[config.mk]
export PLATFORM = ihp-sg13g2
export DESIGN_NAME = processor_store_writer
export DESIGN_NICKNAME = d
export VERILOG_FILES = /design/src/rtl/lvda_store_pkg.sv /design/src/rtl/lvda_store_bit_timer.sv /design/src/rtl/processor_store_writer.sv
export SDC_FILE = /design/constraint.sdc
export NUM_CORES = 1
export LEC_CHECK = 0
export BUFFER_PORTS_ARGS = -buffer_cell sg13g2_buf_2
export CAP_MARGIN = 20
export CORE_MARGIN = 30
export CORE_UTILIZATION = 23
export DETAILED_ROUTE_END_ITERATION = 10
export HOLD_SLACK_MARGIN = 0.1
export PLACE_DENSITY = 0.39
export RECOVER_POWER = 25
export SKIP_CTS_REPAIR_TIMING = 1
export SYNTH_ARGS = -nofsm -noshare
export SYNTH_HDL_FRONTEND = slang
export SYNTH_SLANG_ARGS = --single-unit
[constraint.sdc]
create_clock -name SIM_CLK -period 1.9 [get_ports SIM_CLK]
set_clock_uncertainty 0.15 [all_clocks]
set_input_delay 0.19 -clock SIM_CLK [delete_from_list [all_inputs] [get_ports SIM_CLK]]
set_output_delay 0.19 -clock SIM_CLK [all_outputs]
set_load 0.02 [all_outputs]
[src/rtl/lvda_store_pkg.sv]
// Shared definitions for the processor-store delay-line writer: phase encoding,
// writer state encoding and frame length (macro LVDA_STORE_PARITY_EN adds a parity bit).
package lvda_store_pkg;

  localparam logic [1:0] PH_W = 2'd0;
  localparam logic [1:0] PH_X = 2'd1;
  localparam logic [1:0] PH_Y = 2'd2;
  localparam logic [1:0] PH_Z = 2'd3;

  typedef enum logic [1:0] {
    IDLE  = 2'd0,
    ARM   = 2'd1,
    SHIFT = 2'd2,
    DONE  = 2'd3
  } wr_state_t;

  function automatic int frame_bits(input int word_w);
`ifdef LVDA_STORE_PARITY_EN
    return word_w + 1;
`else
    return word_w;
`endif
  endfunction

endpackage

[src/rtl/lvda_store_bit_timer.sv]
// Bit-time tracker for the interleaved delay line: counts bit positions per frame,
// resynchronises on WORD_SYNC and flags syncs that arrive at a non-zero bit position.
module lvda_store_bit_timer
  import lvda_store_pkg::*;
#(
  parameter int FRAME_BITS = 26,
  parameter int CNT_W      = $clog2(FRAME_BITS)
) (
  input  logic             SIM_CLK,
  input  logic             SIM_RST,
  input  logic             BIT_STB,
  input  logic [1:0]       PHASE,
  input  logic             WORD_SYNC,
  output logic [CNT_W-1:0] slot_bit,
  output logic             slot_synced,
  output logic             slot_misalign,
  output logic             SYNC_ERR
);

  logic [CNT_W-1:0] bitcnt;
  logic             sync_seen;
  logic             sync_slot;

  // A sync slot is bit 0 of the frame regardless of where the counter had drifted.
  assign sync_slot     = BIT_STB && WORD_SYNC && (PHASE == PH_W);
  assign slot_bit      = sync_slot ? '0 : bitcnt;
  assign slot_synced   = sync_seen || sync_slot;
  assign slot_misalign = sync_slot && (bitcnt != '0);

  always_ff @(posedge SIM_CLK) begin
    if (SIM_RST) begin
      bitcnt    <= '0;
      sync_seen <= 1'b0;
      SYNC_ERR  <= 1'b0;
    end else begin
      SYNC_ERR <= slot_misalign;
      if (sync_slot) begin
        bitcnt    <= '0;
        sync_seen <= 1'b1;
      end else if (BIT_STB && (PHASE == PH_Z)) begin
        bitcnt <= (bitcnt == CNT_W'(FRAME_BITS - 1)) ? '0 : bitcnt + CNT_W'(1);
      end
    end
  end

endmodule

[src/rtl/processor_store_writer.sv]
// Write side of the processor-store delay line: serialises one word into its channel's
// slots, recirculating DLO everywhere else. LVDA_STORE_PARITY_EN appends an odd-parity bit.
module processor_store_writer
  import lvda_store_pkg::*;
#(
  parameter int WORD_W = 26
) (
  input  logic              SIM_CLK,
  input  logic              SIM_RST,
  input  logic              BIT_STB,
  input  logic [1:0]        PHASE,
  input  logic              WORD_SYNC,
  input  logic              DLO,
  input  logic              WR_REQ,
  input  logic [1:0]        WR_CH,
  input  logic [WORD_W-1:0] WR_DATA,
  output logic              WR_BUSY,
  output logic              WR_ACK,
  output logic              DINP,
  output logic              DINP_STB,
  output logic              SYNC_ERR
);

  localparam int FRAME_BITS = frame_bits(WORD_W);
  localparam int CNT_W      = $clog2(FRAME_BITS);
  localparam int LEFT_W     = $clog2(FRAME_BITS + 1);

  wr_state_t             state;
  logic [1:0]            ch_q;
  logic [FRAME_BITS-1:0] word_q;
  logic [FRAME_BITS-1:0] shreg;
  logic [FRAME_BITS-1:0] accept_word;
  logic [LEFT_W-1:0]     bits_left;
  logic [CNT_W-1:0]      slot_bit;
  logic                  slot_synced;
  logic                  slot_misalign;
  logic                  own_slot;
  logic                  start;
  logic                  insert;
  logic                  ins_bit;

  lvda_store_bit_timer #(
    .FRAME_BITS (FRAME_BITS),
    .CNT_W      (CNT_W)
  ) u_bit_timer (
    .SIM_CLK       (SIM_CLK),
    .SIM_RST       (SIM_RST),
    .BIT_STB       (BIT_STB),
    .PHASE         (PHASE),
    .WORD_SYNC     (WORD_SYNC),
    .slot_bit      (slot_bit),
    .slot_synced   (slot_synced),
    .slot_misalign (slot_misalign),
    .SYNC_ERR      (SYNC_ERR)
  );

`ifdef LVDA_STORE_PARITY_EN
  assign accept_word = {~^WR_DATA, WR_DATA};
`else
  assign accept_word = WR_DATA;
`endif

  // A misaligned sync in SHIFT restarts the retained word; for channel W that is this very slot.
  assign own_slot = BIT_STB && (PHASE == ch_q);
  assign start    = own_slot && slot_synced && (slot_bit == '0) &&
                    ((state == ARM) || ((state == SHIFT) && slot_misalign));
  assign insert   = start || (own_slot && (state == SHIFT) && !slot_misalign);
  assign ins_bit  = start ? word_q[0] : shreg[0];

  always_ff @(posedge SIM_CLK) begin
    if (SIM_RST) begin
      state     <= IDLE;
      ch_q      <= '0;
      word_q    <= '0;
      shreg     <= '0;
      bits_left <= '0;
      WR_BUSY   <= 1'b0;
      WR_ACK    <= 1'b0;
      DINP      <= 1'b0;
      DINP_STB  <= 1'b0;
    end else begin
      // NOTE: non-blocking throughout, so ins_bit above sees shreg as it was before this edge's shift.
      WR_ACK   <= 1'b0;
      DINP_STB <= BIT_STB;
      if (BIT_STB) DINP <= insert ? ins_bit : DLO;

      case (state)
        IDLE: begin
          if (WR_REQ) begin
            ch_q    <= WR_CH;
            word_q  <= accept_word;
            WR_BUSY <= 1'b1;
            state   <= ARM;
          end
        end
        ARM, SHIFT: begin
          if (start) begin
            shreg     <= word_q >> 1;
            bits_left <= LEFT_W'(FRAME_BITS - 1);
            state     <= SHIFT;
          end else if ((state == SHIFT) && slot_misalign) begin
            state <= ARM;
          end else if (insert) begin
            shreg     <= shreg >> 1;
            bits_left <= bits_left - LEFT_W'(1);
            if (bits_left == LEFT_W'(1)) begin
              WR_ACK  <= 1'b1;
              WR_BUSY <= 1'b0;
              state   <= DONE;
            end
          end
        end
        DONE:    state <= IDLE;
        default: state <= IDLE;
      endcase
    end
  end

endmodule
## After elaboration in Yosys (flattened, before gate mapping)

Cells that the tools add are included.

| word-level totals | value |
|---|---|
| bits in registers | 72 |
| input port bits | 36 |
| output and inout port bits | 5 |
| logic and storage cells | 82 |

| operators by class | value |
|---|---|
| add/subtract/negate cells | 2 |
| equal/unequal tests | 15 |
| mux-type cells | 23 |
| bitwise operators | 2 |
| reduce and logical (&&, ||, !) cells | 28 |

Operators by type and width:

| cell | number |
|---|---|
| 2-to-1 mux 26 bit | 3 |
| 2-to-1 mux 5 bit | 5 |
| inequality test 2 bit (second input constant) | 6 |
| logical AND 1 bit | 11 |
| 2-to-1 mux 2 bit | 5 |
| 2-to-1 mux 1 bit | 8 |
| inequality test 4 bit (second input constant) | 2 |
| equality test 2 bit (second input constant) | 3 |
| one-hot mux 2 bit (3 select lines) | 1 |
| AND reduction 3 bit | 2 |
| AND reduction 6 bit | 1 |
| adder 5 x 1 -> 5 bit (second input constant) | 1 |
| equality test 5 x 1 -> 1 bit (second input constant) | 1 |
| equality test 5 bit (second input constant) | 1 |
| zero test 5 bit | 1 |
| nonzero test 5 bit | 1 |
| OR reduction 5 bit | 1 |
| subtractor 5 x 1 -> 5 bit (second input constant) | 1 |
| zero test 2 bit | 2 |
| nonzero test 2 bit | 2 |
| OR reduction 2 bit | 2 |
| logical OR 1 bit | 3 |
| equality test 2 x 1 -> 1 bit (second input constant) | 1 |
| equality test 2 bit | 1 |
| other kinds (4) | 5 |

## Depth between registers and ports, before layout

Gate-level depths: netlist (run 1).

| depth | value |
|---|---|
| word-level depth | 11 |
| mapped depth | 8 |
| depth with buffers taken out | 6 |

## By module

A second synthesis (run 1) with hierarchy kept.

| second synthesis, totals | value |
|---|---|
| cells, all modules | 390 |
| area, all modules | 6504.5 µm² |

By module, submodules not included:

| module | times used | cells an instance | area each (µm²) | sequential area each (µm²) |
|---|---|---|---|---|
| processor_store_writer | 1 | 341 | 5719.0 | 3135.3 |
| lvda_store_bit_timer | 1 | 49 | 785.6 | 342.9 |

## Worst setup path before layout (run 1)

No wires, ideal clock.

| timing path | value |
|---|---|
| path type | register to register |
| start point | register u_bit_timer.bitcnt[1] |
| end point | register shreg[12] |
| library setup time | 0.128 ns |
| data arrival time | 1.166 ns |
| required time | 1.622 ns |
| setup slack | 0.456 ns |
| stages on the path, launching flop included | 9 |
| buffers on the path | 2 |
| period minus slack after synthesis | 1.444 ns |
| cell sequence | dfrbpq_1 > nor4_2 > nand2_2 > a221oi_1 > a21o_1 > buf_8 > buf_16 > nand2_2 > a21oi_2 |

| between the ends | value |
|---|---|
| word-level cells in the longest chain between the ends | 8 |
| elaborated cells on any way between the ends | 15 |
| those cells by class | eq/ne (1); mux (2); reduce/logical (12) |

Ends and longest elaborated chain:

| item | RTL line | source |
|---|---|---|
| from (decl) | lvda_store_bit_timer.sv:20 | `logic [CNT_W-1:0] bitcnt;` |
| from (signal assigned) | lvda_store_bit_timer.sv:41 | `bitcnt <= (bitcnt == CNT_W'(FRAME_BITS - 1)) ? '0 : bitcnt + CNT_W'(1);` |
| nonzero test 5 bit | lvda_store_bit_timer.sv:28 | `assign slot_misalign = sync_slot && (bitcnt != '0);` |
| logical AND 1 bit | lvda_store_bit_timer.sv:28 |  |
| logical AND 1 bit | processor_store_writer.sv:66, processor_store_writer.sv:101 |  |
| logical OR 1 bit | processor_store_writer.sv:66 | `((state == ARM) \|\| ((state == SHIFT) && slot_misalign));` |
| logical AND 1 bit | processor_store_writer.sv:65 | `assign start = own_slot && slot_synced && (slot_bit == '0) &&` |
| logical OR 1 bit | processor_store_writer.sv:67 | `assign insert = start \|\| (own_slot && (state == SHIFT) && !slot_misalign);` |
| nonzero test 2 bit (no line) | -- |  |
| AND reduction 3 bit (no line) | -- |  |
| to (signal assigned) | processor_store_writer.sv:98 | `shreg <= word_q >> 1;` |
| to (signal assigned) | processor_store_writer.sv:104 | `shreg <= shreg >> 1;` |
| to (decl) | processor_store_writer.sv:31 | `logic [FRAME_BITS-1:0] shreg;` |

Parallel ways exist; a longest one is shown, timed or not.
A chain may end at the register's enable or synchronous reset.

## Worst setup path after layout (run 1)

| timing path | value |
|---|---|
| start point | input port BIT_STB |
| end point | register shreg[21] |

| between the ends | value |
|---|---|
| word-level cells in the longest chain between the ends | 9 |
| elaborated cells on any way between the ends | 20 |
| those cells by class | eq/ne (1); mux (2); reduce/logical (17) |

Ends and longest elaborated chain:

| item | RTL line | source |
|---|---|---|
| from (decl) | processor_store_writer.sv:10 | `input logic BIT_STB,` |
| logical AND 1 bit (2 in a row) | lvda_store_bit_timer.sv:25 | `assign sync_slot = BIT_STB && WORD_SYNC && (PHASE == PH_W);` |
| 2-to-1 mux 5 bit (tied with other cells) | lvda_store_bit_timer.sv:26 | `assign slot_bit = sync_slot ? '0 : bitcnt;` |
| zero test 5 bit (tied with other cells) | processor_store_writer.sv:65 |  |
| logical AND 1 bit / logical OR 1 bit (equally long branches) | processor_store_writer.sv:65, processor_store_writer.sv:66 |  |
| logical AND 1 bit | processor_store_writer.sv:65 |  |
| logical OR 1 bit | processor_store_writer.sv:67 |  |
| nonzero test 2 bit (no line) | -- |  |
| AND reduction 3 bit (no line) | -- |  |

Parallel ways exist; a longest one is shown, timed or not.

==> results of run 1 <==
-- sequential cells by signal, indices dropped and copies added, names as in the netlist --
signal,count
ch_q,2
DINP,1
u_bit_timer.bitcnt,5
u_bit_timer.sync_seen,1
bits_left,5
u_bit_timer.SYNC_ERR,1
shreg,25
word_q,26
DINP_STB,1
state,2
WR_ACK,1
WR_BUSY,1
-- cells by family after synthesis --
group / Yosys count
compound gates: 100
xor+xnor: 8
buf+inv: 29
flops: 71
mux: 3
other cells: 1
simple gates: 132
-- through the flow --
| step | power, µW | setup slack [ns] | hold WS, ns |
|---|---|---|---|
| final | 4087 | 0.1996 | 0.09941 |
| after global routing | 4231 | 0.03521 | 0.1334 |
| after CTS | 4094 | 0.1149 | -0.1129 |
| after detailed placement | 2254 | 0.1373 | 0.1409 |
| after global placement | 2252 | 0.1853 | 0.1384 |
| after floorplan | 2185 | 0.4558 | 0.1188 |
-- Yosys cell counts (3+ instances only) --
cell type,instances
a21oi_1,44
a21oi_2,21
a22oi_1,22
buf_1,15
dfrbpq_1,71
inv_1,8
mux2_1,3
nand2_1,68
nand2_2,21
nand3_1,7
nor2_1,12
nor2b_1,4
nor3_1,4
o21ai_1,10
xnor2_1,6
-- metal layers --
layer   vias to the layer above  track usage (%)
Metal5                        -                0
Metal3                        9            6.156
Metal1                     1530                -
Metal2                     1195            7.977
Metal4                        0                0
-- area by class of cell --
cell class	count	share of cell area, %
repair buffers	107	14.59
multi-input cells	243	28.22
clock buffers	17	8.863
inverters	8	0.5150
flip-flops and latches	71	41.14
clock inverters	9	0.5794
tie cells	71	6.094
-- power by group through the flow --
stage                     clock network (µW)  logic [µW]  registers, µW
after floorplan                            0        82.0           2100
after global placement                     0         145           2110
after detailed placement                   0         146           2110
after CTS                               1860         146           2090
after global routing                    1920         215           2090
final                                   1810         190           2090
-- worst reg2reg max path, stage delays in order, from the launching register on --
cell	delay, ns
dfrbpq_1	0.18
inv_1	0.05
nand2_1	0.08
nor2_1	0.25
buf_4	0.22
buf_2	0.11
nand2_1	0.06
a21oi_1	0.07
dlygate4sd3_1	0.37
-- cell usage in the layout, fill, tap and decap left out, types with 2 or more instances in the layout --
master / count
nand3b_1: 2
and4_1: 2
nor2b_1: 4
a22oi_1: 22
mux2_1: 3
tiehi: 71
dlygate4sd3_1: 38
a21oi_1: 44
nand2_2: 21
dfrbpq_1: 71
buf_2: 40
nand4_1: 2
buf_16: 16
xnor2_1: 6
buf_1: 26
and2_1: 2
inv_1: 17
buf_8: 3
a21oi_2: 21
nor2_1: 12
nand2_1: 68
nor3_1: 4
nor4_1: 2
xor2_1: 2
o21ai_1: 10
nand3_1: 7
-- final timing paths --
kind	cells after the start	endpoint	slack [ns]	from
max	9	shreg[21]$_SDFFE_PP0P_	0.20	BIT_STB
min	4	u_bit_timer.bitcnt[1]$_SDFFE_PP0P_	0.1	PHASE[0]
max reg2reg	8	word_q[25]$_SDFFE_PP0P_	0.22	state[1]$_SDFFE_PP0P_
min reg2reg	2	shreg[20]$_SDFFE_PP0P_	0.15	shreg[20]$_SDFFE_PP0P_
==> run_results.csv, run 1 <==
group,metric,value,unit
power,power.internal,3439,µW
synth,synth_comb_area_leader,"simple AND/OR/NAND/NOR gates",
synth,yosys.area.top_type,"dfrbpq_1",
synth,yosysSeqAreaShare,56.21,%
routing,metal3RoutedLength,5958,µm
routing,wl_metal4,52,µm
synth,synth_flop_cell,"dfrbpq_1",
die,coreArea,26600,µm²
synth,synthMuxAreaShare,0.8796,%
die,ios,41,
sta,hold_viol,0,
critical_path,cp_cell_sequence,"dlygate4sd3_1 > buf_2 > nor2b_1 > and3_1 > a221oi_1 > nor2_2 > buf_2 > a22oi_1 > a21oi_2",
sta,finalSetupViolations,0,
clocking,clk_path_buf_depth,2,
critical_path,crit_path_max_fanout,8,
die,taps,0,
synth,yosysWarnings,1,
die,std_cell_rows,43,
critical_path,critPathRequiredTime,1.92,ns
routing,drt-pass1-iter-count,6,
final_layout,post-route-util,31.78,%
routing,wl_per_cell,23.90,µm
critical_path,critPathTopFamily,"buffers and inverters",
synth,synth_top_cells_by_area,"dfrbpq_1 (56%), nand2_1 (8.0%), a21oi_1 (6.5%), a21oi_2 (4.9%), a22oi_1 (3.9%)",
power,cellPowerDensity,483.4,nW/µm²
final_layout,area_delta_synth_final,36.62,%
final_layout,regArea,3478,µm²
sta,rsz0062_at_grt,"false",
place,gp_congestion,0.4925,
synth,synth_xor_xnor_area_share,1.877,%
final_layout,instances_no_fill,526,
outcome,run_status,"complete, but fails checks",
final_layout,fin_nets,555,
critical_path,critPathLaunchType,"input pin",
synth,synth_cell_types,33,
clocking,cts_buffers,17,
global_route,grt_max_degree,17,
place,hpwlAfterDp,9449,µm
sta,fin_crit_sh,89.49,%
sta,final-max-slew-violation-count,0,
critical_path,critPathMostFrequentCell,"buf_2",
clocking,h-tree-depth,4,
synth,syn_area,6189,µm²
routing,drt-total-wl,12570,µm
sta,tightest_slew,0.2810,ns
job,cap_violations,0,
die,start_util,23.26,%
clocking,cts_tree,"built",
sta,min_period,1.700,ns
routing,avgViaCountPerCell,5.198,
critical_path,crit_type,"input pin to register",
clocking,clkLatencyLatePin,0.30,ns
power,switching_share,15.84,%
global_route,grt_pass1_vias,2991,
synth,synth_top_area_share,56.21,%
die,die_height,224.0,µm
critical_path,worstPathArrival,1.72,ns
sta,drv_fanout,1,
die,die_w,224.0,µm
power,power_switching,647.3,µW
final_layout,multi_input_area,2386,µm²
global_route,grt_overflow,0,
power,power_frac_comb,4.7,%
clocking,clk_pin_slew,0.03,ns
power,pwr-share-seq,51.1,%
clocking,clock-sinks,71,
synth,synthSimpleGateAreaFrac,18.41,%
final_layout,fin_area,8455,µm²
place,io_buffers,40,
critical_path,cp-end-kind,"register",
power,leakage,1.181,µW
routing,drtIter0Drc,37,
critical_path,cpPeakStageDelay,0.34,ns
global_route,grt_pass1_wl,19430,µm
routing,metal2Wirelength,6563,µm
place,place_inst,462,
place,placed_cell_area,7045,µm²
final_layout,fillers,1770,
global_route,grt_usage,3.491,%
synth,synth.avg_cell_area,17.99,µm²
power,ir_drop,0.007630,V
die,fp.dieArea,50190,µm²
synth,ys_seq_elements,71,
synth,netlist_instances,344,
outcome,violations,"max-fanout violations",
sta,timing.fmax,588.1,MHz
final_layout,diodes,0,
sta,tns,0,ns
clocking,cts_root_buf,"buf_8",
final_layout,drive_above_1_share,20.15,%
power,clockPowerShare,44.2,%
global_route,grt_antenna_before_repair,0,
routing,dr_total_vias,2734,
sta,slew_headroom,88.79,%
hold_path,hp-class,"input pin to register",
routing,drcViolationCount,0,
synth,synth_compound_area_share,17.34,%
routing,top_layer,"Metal4",
critical_path,critPathBufInv,3,
routing,postRouteAntennaNets,0,
critical_path,slowest_stage,"dlygate4sd3_1",
No activity file was read; power rests on OpenSTA's default activity.
==> run 2, diff against run 1 <==
Clock period 1.9 ns to 1.8 ns, I/O delays scaled along.
==> run 2 against run 1 <==
  * The flow still finishes with violations (max-fanout violations)
  * Clock power is 5% higher
  * Sequential share of layout area up 0.088 points
  * Global-route usage fell by 0.15 points
  * Clock-buffer cell count is the same
  * Die area unchanged
  * Sequential power is 5% higher
  * Via count fell by 0.33%
  * Combinational power up 3%
  * Non-clock buffer count did not move
  * First-iteration DRC count grew 95%
  * Register-to-register slack worse by 0.03 ns
  * Critical endpoint is now shreg[22]$_SDFFE_PP0P_
  * Largest power group unchanged
==> run_results.csv, run 2 (synthesis results as in run 1) <==
group,metric,value,unit
outcome,run_status,"complete, but fails checks",
routing,avgViaCountPerCell,5.181,
place,io_buffers,40,
clocking,cts_tree,"built",
final_layout,diodes,0,
sta,hold_viol,0,
sta,rsz0062_at_grt,"false",
global_route,grt_max_degree,17,
place,hpwlAfterDp,9460,µm
critical_path,critPathBufInv,3,
routing,postRouteAntennaNets,0,
clocking,clk_path_buf_depth,2,
sta,slew_headroom,90.39,%
critical_path,critPathLaunchType,"input pin",
clocking,clk_pin_slew,0.03,ns
sta,drv_fanout,1,
die,die_height,224.0,µm
die,start_util,23.26,%
routing,drt-total-wl,12240,µm
routing,drt-pass1-iter-count,4,
final_layout,fin_nets,555,
sta,fin_crit_sh,91.18,%
global_route,grt_pass1_wl,18710,µm
job,cap_violations,0,
critical_path,crit_type,"input pin to register",
critical_path,slowest_stage,"dlygate4sd3_1",
routing,wl_metal4,15,µm
critical_path,critPathMostFrequentCell,"buf_1",
critical_path,cp_cell_sequence,"dlygate4sd3_1 > buf_1 > xnor2_1 > nand3_1 > nor2_2 > buf_1 > a22oi_1 > a21oi_2",
critical_path,critPathRequiredTime,1.82,ns
critical_path,cpPeakStageDelay,0.36,ns
routing,metal2Wirelength,6393,µm
global_route,use_metal2,7.414,%
global_route,grt_antenna_before_repair,0,
clocking,clkLatencyLatePin,0.30,ns
die,taps,0,
critical_path,worstPathArrival,1.66,ns
global_route,grt_use_metal3,6.048,%
critical_path,cp-end-kind,"register",
die,coreArea,26600,µm²
final_layout,regMostFlops,"word_q",
global_route,grt_pass1_vias,2888,
sta,tightest_slew,0.2409,ns
die,die_w,224.0,µm
routing,wl_per_cell,23.28,µm
place,gp_congestion,0.4919,
sta,tns,0,ns
clocking,cts_buffers,17,
power,ir_drop,0.008986,V
clocking,clock-sinks,71,
sta,timing.fmax,609.3,MHz
sta,min_period,1.641,ns
sta,final-max-slew-violation-count,0,
outcome,violations,"max-fanout violations",
routing,dr_total_vias,2725,
power,leakage,1.181,µW
clocking,cts_root_buf,"buf_8",
final_layout,area_delta_synth_final,36.32,%
global_route,grt_util_metal4,0,%
critical_path,critPathTopFamily,"buffers and inverters",
global_route,busiest_layer,"Metal2",
global_route,grt_overflow,0,
routing,metal3RoutedLength,5835,µm
hold_path,hp-class,"input pin to register",
die,std_cell_rows,43,
final_layout,instances_no_fill,526,
global_route,grt_usage,3.336,%
die,ios,41,
routing,drcViolationCount,0,
final_layout,layout_common_cells,"dfrbpq_1 (71), tiehi (71), nand2_1 (68), a21oi_1 (44), dlygate4sd3_1 (36)",
die,fp.dieArea,50190,µm²
power,cellPowerDensity,509.3,nW/µm²
critical_path,crit_path_max_fanout,8,
clocking,h-tree-depth,4,
final_layout,drive_above_1_share,19.20,%
routing,drtIter0Drc,72,
final_layout,top_regs,"word_q: 26 flops, shreg: 25 flops",
sta,finalSetupViolations,0,
place,place_inst,464,
final_layout,largest_reg_flops,26,
[run 2: cell count changes in the layout (fill, tap and decap cells not counted)]
cell,before,now
buf_4,1,0
buf_1,26,33
buf_2,40,35
buf_8,3,4
dlygate4sd3_1,38,36
[run 2: area by class of cell]
type                            count  area (µm²)
Clock buffer                       17       749.3
Sequential cell                    71        3478
Inverter                            8       43.55
Clock inverter                      9       48.99
Fill cell                        1775       18170
Multi-Input combinational cell    243        2386
Tie cell                           71       515.3
Timing Repair Buffer              107        1216
[run 2: worst min-delay path, stage by stage]
cell and delay (ns):
buf_2 0.07, buf_1 0.13, inv_1 0.06, nor2_1 0.05
[run 2: worst paths after layout]
check                                                        start                      to  slack [ns]  depth (start not counted)
worst max-delay path                                      PHASE[1]  shreg[22]$_SDFFE_PP0P_        0.16                          8
worst min-delay path                                       BIT_STB     DINP_STB$_SDFF_PP0_        0.09                          4
worst max register to register  u_bit_timer.bitcnt[2]$_SDFFE_PP0P_  shreg[18]$_SDFFE_PP0P_        0.19                          7
worst min register to register               shreg[2]$_SDFFE_PP0P_   shreg[2]$_SDFFE_PP0P_        0.15                          2
[run 2: through the flow]
| step | area [µm²] | setup WS, ns | total power, µW | hold WS, ns | utilization, % |
|---|---|---|---|---|---|
| 6_report | 8437 | 0.1588 | 4297 | 0.09202 | 31.71 |
| 5_1_grt | 8437 | 0.02068 | 4436 | 0.1155 | 31.71 |
| 4_1_cts | 7864 | 0.07603 | 4305 | -0.1162 | 29.56 |
| 3_5_place_dp | 7065 | 0.1101 | 2377 | 0.1416 | 26.56 |
| 3_3_place_gp | 7065 | 0.1349 | 2376 | 0.1381 | 26.56 |
| 2_1_floorplan | 6697 | 0.3558 | 2307 | 0.1188 | - |
[run 2: routing by layer]
layer	share of wire [%]	vias to the layer above
Metal1	-	1528
Metal2	52	1189
Metal3	48	8
Metal4	0.12	0
Metal5	0	-
[run 2: where the power goes]
part / switching, µW / total (µW) / internal [µW]
clock network: 553 / 1900 / 1340
logic: 102 / 195 / 93.0
registers: 15.3 / 2200 / 2190
total: 670 / 4300 / 3630
